File: config.mk
export PLATFORM = asap7
export DESIGN_NAME = branch_redirect_ctrl
export DESIGN_NICKNAME = d
export VERILOG_FILES = /design/src/rtl/branch_redirect_ctrl.sv
export SDC_FILE = /design/constraint.sdc
export NUM_CORES = 1
export LEC_CHECK = 0
export BUFFER_PORTS_ARGS = -buffer_cell BUFx2_ASAP7_75t_R
export CAP_MARGIN = 15
export CORE_MARGIN = 1.2
export CORE_UTILIZATION = 30
export CORNER = BC
export CTS_CLUSTER_DIAMETER = 8
export DETAILED_ROUTE_END_ITERATION = 8
export PLACE_DENSITY = 0.57
export SETUP_SLACK_MARGIN = 30.0
export SYNTH_ARGS = -nofsm -noshare
export SYNTH_HDL_FRONTEND = slang
export SYNTH_SLANG_ARGS = --single-unit
File: constraint.sdc
# times in ps, capacitances in fF
create_clock -name CLK -period 190 [get_ports CLK]
set_input_delay 28.5 -clock CLK [delete_from_list [all_inputs] [get_ports CLK]]
set_output_delay 28.5 -clock CLK [all_outputs]
set_load 1 [all_outputs]
File: src/rtl/branch_redirect_ctrl.sv
// Redirect/flush sequencer for branches and jumps resolved in EX.
// Issues one PC redirect per taken resolve, then flushes IF/ID and ID/EX, and keeps saturating statistics.
module branch_redirect_ctrl #(
    parameter int XLEN         = 32,
    parameter int FLUSH_CYCLES = 2,
    parameter int COUNT_W      = 16
) (
    input  logic               CLK,
    input  logic               RESET,
    input  logic               ex_valid,
    input  logic [3:0]         branch_sel,
    input  logic               branch_output,
    input  logic [XLEN-1:0]    branch_target,
    input  logic               stall,
    output logic               pc_sel,
    output logic [XLEN-1:0]    pc_target,
    output logic               flush_ifid,
    output logic               flush_idex,
    output logic               redirect_busy,
    output logic [COUNT_W-1:0] branch_count,
    output logic [COUNT_W-1:0] taken_count
);

    typedef enum logic [1:0] {
        S_IDLE,
        S_PENDING,
        S_REDIRECT,
        S_FLUSH
    } state_t;

    localparam logic [3:0] FLUSH_LOAD = 4'(FLUSH_CYCLES - 1);

    state_t             r_state;
    state_t             w_next;
    logic [3:0]         r_flush_cnt;
    logic [3:0]         w_flush_cnt_nxt;
    logic [XLEN-1:0]    r_pc_target;
    logic [XLEN-1:0]    w_pc_target_nxt;
    logic [COUNT_W-1:0] r_branch_cnt;
    logic [COUNT_W-1:0] w_branch_cnt_nxt;
    logic [COUNT_W-1:0] r_taken_cnt;
    logic [COUNT_W-1:0] w_taken_cnt_nxt;
    logic               r_pc_sel;
    logic               r_flush;
    logic               r_busy;
    logic               w_resolve;
    logic               w_taken;
    logic               w_unused_sel;

    function automatic logic [COUNT_W-1:0] sat_inc(input logic [COUNT_W-1:0] v);
        return (&v) ? v : v + 1'b1;
    endfunction

    assign w_resolve    = ex_valid & branch_sel[3];
    assign w_taken      = w_resolve & branch_output;
    assign w_unused_sel = ^branch_sel[2:0];

    // Resolves are only honoured in IDLE; anything seen while busy is wrong-path.
    always_comb begin
        w_next           = r_state;
        w_flush_cnt_nxt  = r_flush_cnt;
        w_pc_target_nxt  = r_pc_target;
        w_branch_cnt_nxt = r_branch_cnt;
        w_taken_cnt_nxt  = r_taken_cnt;
        case (r_state)
            S_IDLE: begin
                if (w_resolve && !stall) begin
                    w_branch_cnt_nxt = sat_inc(r_branch_cnt);
                    if (w_taken) begin
                        w_taken_cnt_nxt = sat_inc(r_taken_cnt);
                        w_pc_target_nxt = branch_target;
                        w_next          = S_REDIRECT;
                    end
                end else if (w_taken && stall) begin
                    w_branch_cnt_nxt = sat_inc(r_branch_cnt);
                    w_taken_cnt_nxt  = sat_inc(r_taken_cnt);
                    w_pc_target_nxt  = branch_target;
                    w_next           = S_PENDING;
                end
            end
            S_PENDING: begin
                if (!stall) w_next = S_REDIRECT;
            end
            S_REDIRECT: begin
                if (!stall) begin
                    w_flush_cnt_nxt = FLUSH_LOAD;
                    w_next          = (FLUSH_CYCLES == 1) ? S_IDLE : S_FLUSH;
                end
            end
            S_FLUSH: begin
                if (!stall) begin
                    w_flush_cnt_nxt = r_flush_cnt - 4'd1;
                    if (r_flush_cnt == 4'd1) w_next = S_IDLE;
                end
            end
            default: w_next = S_IDLE;
        endcase
    end

    // Outputs are registered from the next state so they line up with the state they describe.
    always_ff @(posedge CLK or negedge RESET) begin
        if (!RESET) begin
            r_state      <= S_IDLE;
            r_flush_cnt  <= '0;
            r_pc_target  <= '0;
            r_branch_cnt <= '0;
            r_taken_cnt  <= '0;
            r_pc_sel     <= 1'b0;
            r_flush      <= 1'b0;
            r_busy       <= 1'b0;
        end else begin
            r_state      <= w_next;
            r_flush_cnt  <= w_flush_cnt_nxt;
            r_pc_target  <= w_pc_target_nxt;
            r_branch_cnt <= w_branch_cnt_nxt;
            r_taken_cnt  <= w_taken_cnt_nxt;
            r_pc_sel     <= (w_next == S_REDIRECT);
            r_flush      <= (w_next == S_REDIRECT) || (w_next == S_FLUSH);
            r_busy       <= (w_next != S_IDLE);
        end
    end

    assign pc_sel        = r_pc_sel;
    assign pc_target     = r_pc_target;
    assign flush_ifid    = r_flush;
    assign flush_idex    = r_flush;
    assign redirect_busy = r_busy;
    assign branch_count  = r_branch_cnt;
    assign taken_count   = r_taken_cnt;

endmodule

Word-level counts from Yosys, hierarchy flattened --
Cells that the tools add are included.
Storage, ports and cells: logic and storage cells 56, register bits 73, output and inout bits 68, input port bits 41
Operators by class: eq/ne operators 9, reduce and logical (&&, ||, !) cells 13, bitwise logic cells 2, muxes and demuxes 21, add/sub/neg operators 3
Operators with widths (count):
- 16-bit two-way mux | 7
- 32-bit two-way mux | 3
- 16-bit by 1-bit adder with 16-bit output, second input constant | 2
- 16-bit AND reduction | 2
- 2-bit two-way mux | 7
- 2-bit == test, second input constant | 4
- 4-bit two-way mux | 2
- 2-bit one-hot mux with 4 select lines | 1
- 4-bit one-hot mux with 2 select lines | 1
- 2-bit inequality test, second input constant | 3
- 3-bit AND reduction | 2
- 2-bit nonzero test | 3
- 4-bit by 1-bit == test with 1-bit output, second input constant | 1
- 4-bit by 1-bit subtractor with 4-bit output, second input constant | 1
- 1-bit bitwise AND | 2
- 2-bit by 1-bit == test with 1-bit output, second input constant | 1
- 1-bit logical AND | 2
- 2-bit logical NOT | 1
- 2-bit AND reduction | 1
- 1-bit logical NOT | 1
- 1-bit logical OR | 1

Logic depth before layout (Yosys ltp) --
Gate-level depths: netlist (run 1).
depth after elaboration 8, depth in mapped cells 6, mapped depth without buffers 4

Least setup slack after synthesis (run 1) --
No wires, ideal clock.
path type register -> register, start point register r_branch_cnt[0] (netlist: branch_count[0]), end point register r_branch_cnt[13] (netlist: branch_count[13]), setup slack 5.2 ps, required time 175.3 ps, arrival time 170.1 ps, stages on the path, launching flop included 6, setup time 14.7 ps, cells stage by stage DFFASRHQNx1 > OR2x2 > OR5x1 > BUFx2 > OR5x1 > XNOR2x2
Between the ends: cells in the longest elaborated chain, start to end 4, elaborated cells between the ends (all ways) 5, those cells by class add/sub: 1; mux: 3; reduce/logical: 1
Ends and longest elaborated chain:
- start: declaration | line 39 | logic [COUNT_W-1:0] r_branch_cnt;
- start signal: assignment | line 115 | r_branch_cnt <= w_branch_cnt_nxt;
- 16-bit by 1-bit adder with 16-bit output or 16-bit AND reduction (tied branches) | line 51 | return (&v) ? v : v + 1'b1;
- 16-bit two-way mux (*) | line 51
- 16-bit two-way mux | line 74 | end else if (w_taken && stall) begin
- 16-bit two-way mux (*) | line 67 | if (w_resolve && !stall) begin
Every way passes the cells marked *; elsewhere a longest branch is shown, timed or not. The select of a mux whose other input is x is not followed. A chain may end at the register's enable or synchronous reset.

Worst setup path after layout (run 1) --
start point register r_taken_cnt[12] (netlist: taken_count[12]), end point register r_taken_cnt[1] (netlist: taken_count[1])
Between the ends: cells in the longest elaborated chain, start to end 4, elaborated cells between the ends (all ways) 5, those cells by class mux: 4; reduce/logical: 1
Ends and longest elaborated chain:
- start: declaration | line 41 | logic [COUNT_W-1:0] r_taken_cnt;
- start signal: assignment | line 116 | r_taken_cnt <= w_taken_cnt_nxt;
- 16-bit AND reduction (*) | line 51
- 16-bit two-way mux (*)
- 16-bit two-way mux, on equally long branches
- 16-bit two-way mux (*)
Marks and branches as above.

==> flow_summary.yaml, run 1 <==
status:
  outcome: "finished, final reports clean"
final_layout:
  syn2layout_area_growth_pct: 49.49
  final_cell_mix: "BUFx2, BUFx3, DFFASRHQNx1, TIEHIx1, INVx1"
  final_util_pct: 45.61
  diodes: 0
  multiInputGateArea_um2: 21.71
  regArea_um2: 27.29
  final_nets: 653
  layout-drive-gt1-share_pct: 49.68
  nFillCells: 907
min_path:
  whs_endpoint: "pc_target[25]$_DFFE_PN0P_"
  hold_path_class: "primary input to register"
  holdPathStages: 3
  min_from: "branch_target[25]"
routing:
  ant_nets: 0
  drt_pass1_iterations: 3
  wl_mm: 1.243
  viasPerCell: 5.757
  drc: 0
  routedWlPerCell_um: 1.746
  drt-initial-drc-count: 70
  vias: 4099
die:
  die-width_um: 15.52
  core-area_um2: 169.4
  die_h_um: 15.52
  dieArea_um2: 241.0
  start_util_pct: 30.51
  rows: 48
  pin_count: 109
worst_setup_path:
  worst_ep_required_time_ps: 223
  rr_startpoint: "taken_count[12]$_DFFE_PN0P_"
  endpoint_kind: "register"
  critical_path_buf_inv_count: 0
  crit_type: "register to register"
  cp-start-kind: "register"
  cpMaxStageDelayCell: "OR5x2"
  timing.rr.end: "taken_count[1]$_DFFE_PN0P_"
  worstPathMaxFanout: 8
  rr_worst_depth: 4
  critPathMaxStageDelay_ps: 51
  crit_family: "simple AND/OR/NAND/NOR gates"
  arrival_ps: 212
  regToRegSetupSlack_ps: 10
  cp_cell_sequence: "OR4x1 > OR5x2 > OA211x2 > NOR2x1"
synth:
  ys_warn_count: 1
  synth.distinct_cells: 32
  ys_seq_area_share_pct: 52.82
  postSynthAreaPerCell_um2: 0.1476
  syn_inst: 350
  netlist_area_um2: 51.67
  postSynth.asyncResetShare_pct: 100.0
  synth_ff_type: "DFFASRHQNx1"
  ys_ff_latch: 72
power_and_ir_drop:
  p_leak_uw: 0.04812
  power_uw: 2632
  powerDensity_nw_per_um2: 34070
  vdd_drop_max_mv: 7.832
global_routing:
  grt_max_degree: 39
  grt_pass1_vias: 3751
  gr-total-overflow: 0
  grt_use_total_pct: 5.894
  grt_pass1_wl_mm: 1.841
timing:
  setup_tns_ps: 0
  worstMarginPinSlew_ps: 51.11
  post-route-period-util_pct: 94.56
  final-max-slew-violation-count: 0
  fin_worst_skew_ps: 3.383
  slew_headroom_pct: 84.03
  rsz0062_at_grt: "true"
  finalHoldViolCount: 0
  min_period_ps: 179.7
  setup_viol: 0
  max_freq_ghz: 5.566
clock_network:
  clockBufferDepth: 2
  root_buffer: "BUFx4"
  clock-sinks: 72
  clock_latency_ps: 47
  htreeDepth: 3
  path_clk_slew_ps: 18
  cts_buffers: 9
  cts_tree: "built"
placement:
  dp_hpwl_um: 863.6
  globalplace.congestion: 0.5213
  io_buffers: 105
run:
  drv_cap: 0
[cell families (layout without fill, tap and decap cells)]
kind of cell	Yosys count	after routing	share of synthesized area (%)
buf+inv	86	280	8.155
simple gates	101	102	18.79
flops	72	72	52.82
other cells	1	72	0.08465
xor+xnor	19	19	6.095
compound gates	71	71	14.05
[timing repair]
action	CTS	global route
gates cloned	0	9
pin swaps	12	26
setup buffers	21	25
setup endpoints to repair	84	100
hold buffers	5	0
resized for setup	22	71
endpoints found under the hold margin	17	0
[worst max path at each step]
| stage | startpoint | end | cells after the start |
|---|---|---|---|
| floorplan | branch_count[0]$_DFFE_PN0P_ | branch_count[13]$_DFFE_PN0P_ | 5 |
| global placement | flush_idex$_DFF_PN0_ | branch_count[9]$_DFFE_PN0P_ | 4 |
| detailed placement | flush_idex$_DFF_PN0_ | branch_count[9]$_DFFE_PN0P_ | 4 |
| CTS | flush_idex$_DFF_PN0_ | branch_count[13]$_DFFE_PN0P_ | 4 |
| global route | taken_count[12]$_DFFE_PN0P_ | taken_count[2]$_DFFE_PN0P_ | 4 |
| finish | taken_count[12]$_DFFE_PN0P_ | taken_count[1]$_DFFE_PN0P_ | 4 |
[final cells by class]
type	instances	share of cell area, %
Clock buffer	15	2.850
Tap cell	96	3.624
Inverter	74	4.549
Multi-Input combinational cell	192	28.10
Tie cell	72	4.077
Timing Repair Buffer	191	21.46
Sequential cell	72	35.33
[through the flow]
stage	hold WS (ps)	std cells	worst slack [ps]	cell area (um2)
4_1_cts	1.817	678	11.18	71.97
3_5_place_dp	37.44	637	8.754	66.91
5_1_grt	1.512	712	7.245	77.24
2_1_floorplan	11.60	421	8.374	55.05
6_report	3.975	712	10.33	77.24
3_3_place_gp	36.68	637	11.10	66.91
[worst register-to-register path, delay by kind of cell, from the launching register on]
kind / cells / stage delay [ps]
AND/OR/NAND/NOR: 3 / 89
flip-flops: 1 / 47
AO/OA/AOI/OAI: 1 / 31
[cell usage after synthesis (2+ instances only)]
| master | instances | area share [%] |
|---|---|---|
| OR3x1 | 7 | 1.2 |
| OR5x1 | 4 | 0.90 |
| AND4x1 | 7 | 1.4 |
| OA211x2 | 5 | 1.1 |
| XNOR2x2 | 12 | 3.7 |
| AOI21x1 | 11 | 2.5 |
| NAND2x1 | 6 | 1.0 |
| INVx1 | 74 | 6.3 |
| BUFx2 | 9 | 1.3 |
| OR4x1 | 8 | 1.6 |
| NOR3x1 | 2 | 0.62 |
| AND5x1 | 4 | 0.90 |
| XNOR2x1 | 7 | 2.4 |
| OAI21x1 | 3 | 0.68 |
| OA21x2 | 11 | 2.2 |
| OAI22x1 | 2 | 0.56 |
| NOR2x1 | 14 | 2.4 |
| DFFASRHQNx1 | 72 | 53 |
| AND4x2 | 2 | 0.45 |
| BUFx3 | 2 | 0.34 |
| AND3x1 | 7 | 1.2 |
| AND2x2 | 35 | 5.9 |
| OR2x2 | 3 | 0.51 |
| AO21x1 | 35 | 5.9 |
[layer usage]
layer	GRT usage (%)	wire length [um]
M2	12.68	475
M3	11.79	612
M4	1.860	89
M5	2.527	65
M6	0	0
M7	0	0
[registers in the layout, summed over array words and instances, names as in the netlist]
signal,cells
pc_target,32
branch_count,16
taken_count,16
r_flush_cnt,4
flush_idex,1
pc_sel,1
r_state,1
redirect_busy,1
[where the power goes]
part,internal (uW),switching [uW]
registers,809,114
clock network,301,196
logic,661,550
No activity file was read; power rests on OpenSTA's default activity.
==> inputs of run 2 (changes only) <==
Clock period 190 ps to 215 ps, I/O delays scaled along.
==> flow_summary.yaml, run 2 (same netlist as run 1, synthesis figures left out) <==
worst_setup_path:
  cp_cell_sequence: "AND4x2 > OA21x2 > AND4x1 > XNOR2x2"
  rr_startpoint: "flush_idex$_DFF_PN0_"
  worst_ep_required_time_ps: 249
  regToRegSetupSlack_ps: 33
  endpoint_kind: "register"
  crit_type: "register to register"
  worstPathMaxFanout: 7
  critPathMaxStageDelay_ps: 51
  cpMaxStageDelayCell: "DFFASRHQNx1"
  critPathCapture: "branch_count[9]$_DFFE_PN0P_"
  crit_family: "simple AND/OR/NAND/NOR gates"
  critical_path_buf_inv_count: 0
  cp-start-kind: "register"
  rr_worst_depth: 4
  timing.rr.end: "branch_count[9]$_DFFE_PN0P_"
  crit_path_start: "flush_idex$_DFF_PN0_"
  arrival_ps: 215
  cp.depth: 4
timing:
  max_freq_ghz: 5.497
  slew_headroom_pct: 74.27
  rsz0062_at_grt: "true"
  min_period_ps: 181.9
  setup_tns_ps: 0
  final-max-slew-violation-count: 0
  post-route-period-util_pct: 84.61
  setup_viol: 0
  fin_worst_skew_ps: 3.064
  finalHoldViolCount: 0
  worstMarginPinSlew_ps: 82.33
die:
  dieArea_um2: 241.0
  start_util_pct: 30.51
  core-area_um2: 169.4
  die_h_um: 15.52
  rows: 48
  die-width_um: 15.52
  pin_count: 109
routing:
  viasPerCell: 5.893
  dr.max_layer_used: "M5"
  drt_pass1_iterations: 3
  drt-initial-drc-count: 70
  ant_nets: 0
  m4_wirelength_um: 91
  drc: 0
  vias: 3848
  wl_mm: 1.113
  wl_m2_um: 465
  m3_length_um: 506
  routedWlPerCell_um: 1.704
min_path:
  hold_path_class: "primary input to asynchronous set/reset pin"
global_routing:
  grt_use_total_pct: 5.705
  grt_pass1_vias: 3597
  gr-total-overflow: 0
  grt_max_degree: 39
  grt_pass1_wl_mm: 1.770
final_layout:
  final_cell_mix: "BUFx2, INVx1, DFFASRHQNx1, TIEHIx1"
  final_common_cell: "BUFx2"
  largest_reg_flops: 32
  nFillCells: 871
  multiInputGateArea_um2: 20.27
  diodes: 0
  final_nets: 593
  final_util_pct: 40.44
  syn2layout_area_growth_pct: 32.53
  layout-drive-gt1-share_pct: 39.86
  regArea_um2: 27.29
clock_network:
  path_clk_slew_ps: 17
  cts_tree: "built"
  clockBufferDepth: 2
  cts_buffers: 9
  htreeDepth: 3
  clock-sinks: 72
  clock_latency_ps: 47
  root_buffer: "BUFx4"
placement:
  io_buffers: 105
  globalplace.congestion: 0.5273
  dp_hpwl_um: 842.6
power_and_ir_drop:
  pwr-share-comb_pct: 42.8
  vdd_drop_max_mv: 5.605
  power_uw: 2036
  p_int_uw: 1318
  clock_power_share_pct: 16.3
  netSwitchingFraction_pct: 35.24
  pwr-share-seq_pct: 40.9
  p_leak_uw: 0.03665
  p_sw_uw: 717.5
  powerDensity_nw_per_um2: 29730
status:
  outcome: "finished, final reports clean"
run:
  drv_cap: 0
run 2: cell types whose count changed in the layout (fill, tap and decap cells not counted), sizes merged:
cell	change
BUF	-63
INV	+5
NAND2	-1
run 2: worst min path at each step:
stage / from / endpoint / slack, ps / depth (start not counted)
CTS: branch_target[10] / pc_target[10]$_DFFE_PN0P_ / 6 / 3
finish: RESET / pc_target[15]$_DFFE_PN0P_ / 8 / 2
floorplan: RESET / branch_count[0]$_DFFE_PN0P_ / 15 / 0
detailed placement: branch_count[15]$_DFFE_PN0P_ / branch_count[15]$_DFFE_PN0P_ / 39 / 1
global placement: branch_count[15]$_DFFE_PN0P_ / branch_count[15]$_DFFE_PN0P_ / 39 / 1
global route: branch_target[7] / pc_target[7]$_DFFE_PN0P_ / 3 / 3
run 2: repair_timing:
item | 4_1_cts | 5_1_grt
hold buffers | 3 | 0
cloned | 0 | 0
gates resized for setup | 2 | 2
setup buffers | 2 | 7
endpoints found under the hold margin | 25 | 0
pin swaps | 1 | 3
setup endpoints to repair | 12 | 10
run 2: power by group through the flow:
stage | logic, uW | registers, uW | clock network [uW]
6_report | 870 | 833 | 332
4_1_cts | 849 | 838 | 341
2_1_floorplan | 578 | 835 | 0
3_3_place_gp | 831 | 852 | 0
3_5_place_dp | 836 | 855 | 0
5_1_grt | 917 | 845 | 358
run 2: metrics by stage:
| step | hold slack (ps) | area [um2] | worst slack [ps] | cells |
|---|---|---|---|---|
| 2_1_floorplan | 15.35 | 54.78 | 30.25 | 421 |
| 3_3_place_gp | 39.19 | 65.74 | 27.34 | 625 |
| 3_5_place_dp | 39.20 | 65.74 | 27.08 | 625 |
| 4_1_cts | 5.803 | 67.75 | 30.19 | 646 |
| 5_1_grt | 3.370 | 68.48 | 29.10 | 653 |
| 6_report | 7.964 | 68.48 | 33.09 | 653 |
run 2: worst reg2reg max path: cells and delay by family, from the launching register on:
kind / cells / stage delay, ps
compound gates: 1 / 27
flops: 1 / 51
simple gates: 2 / 67
xor+xnor: 1 / 24
run 2: area by class of cell:
type / instances / area share (%)
flip-flops and latches: 72 / 39.86
well taps: 96 / 4.088
clock buffers: 11 / 1.788
multi-input cells: 191 / 29.59
clock inverters: 5 / 0.5323
inverters: 74 / 4.726
repair buffers: 132 / 14.82
tie cells: 72 / 4.599
run 2: routing by layer:
metal | up-vias | global-route usage [%]
M3 | 206 | 10.47
M4 | 55 | 1.957
M6 | 0 | 0
M5 | 0 | 2.493
M1 | 1450 | -
M7 | - | 0
M2 | 2137 | 13.22
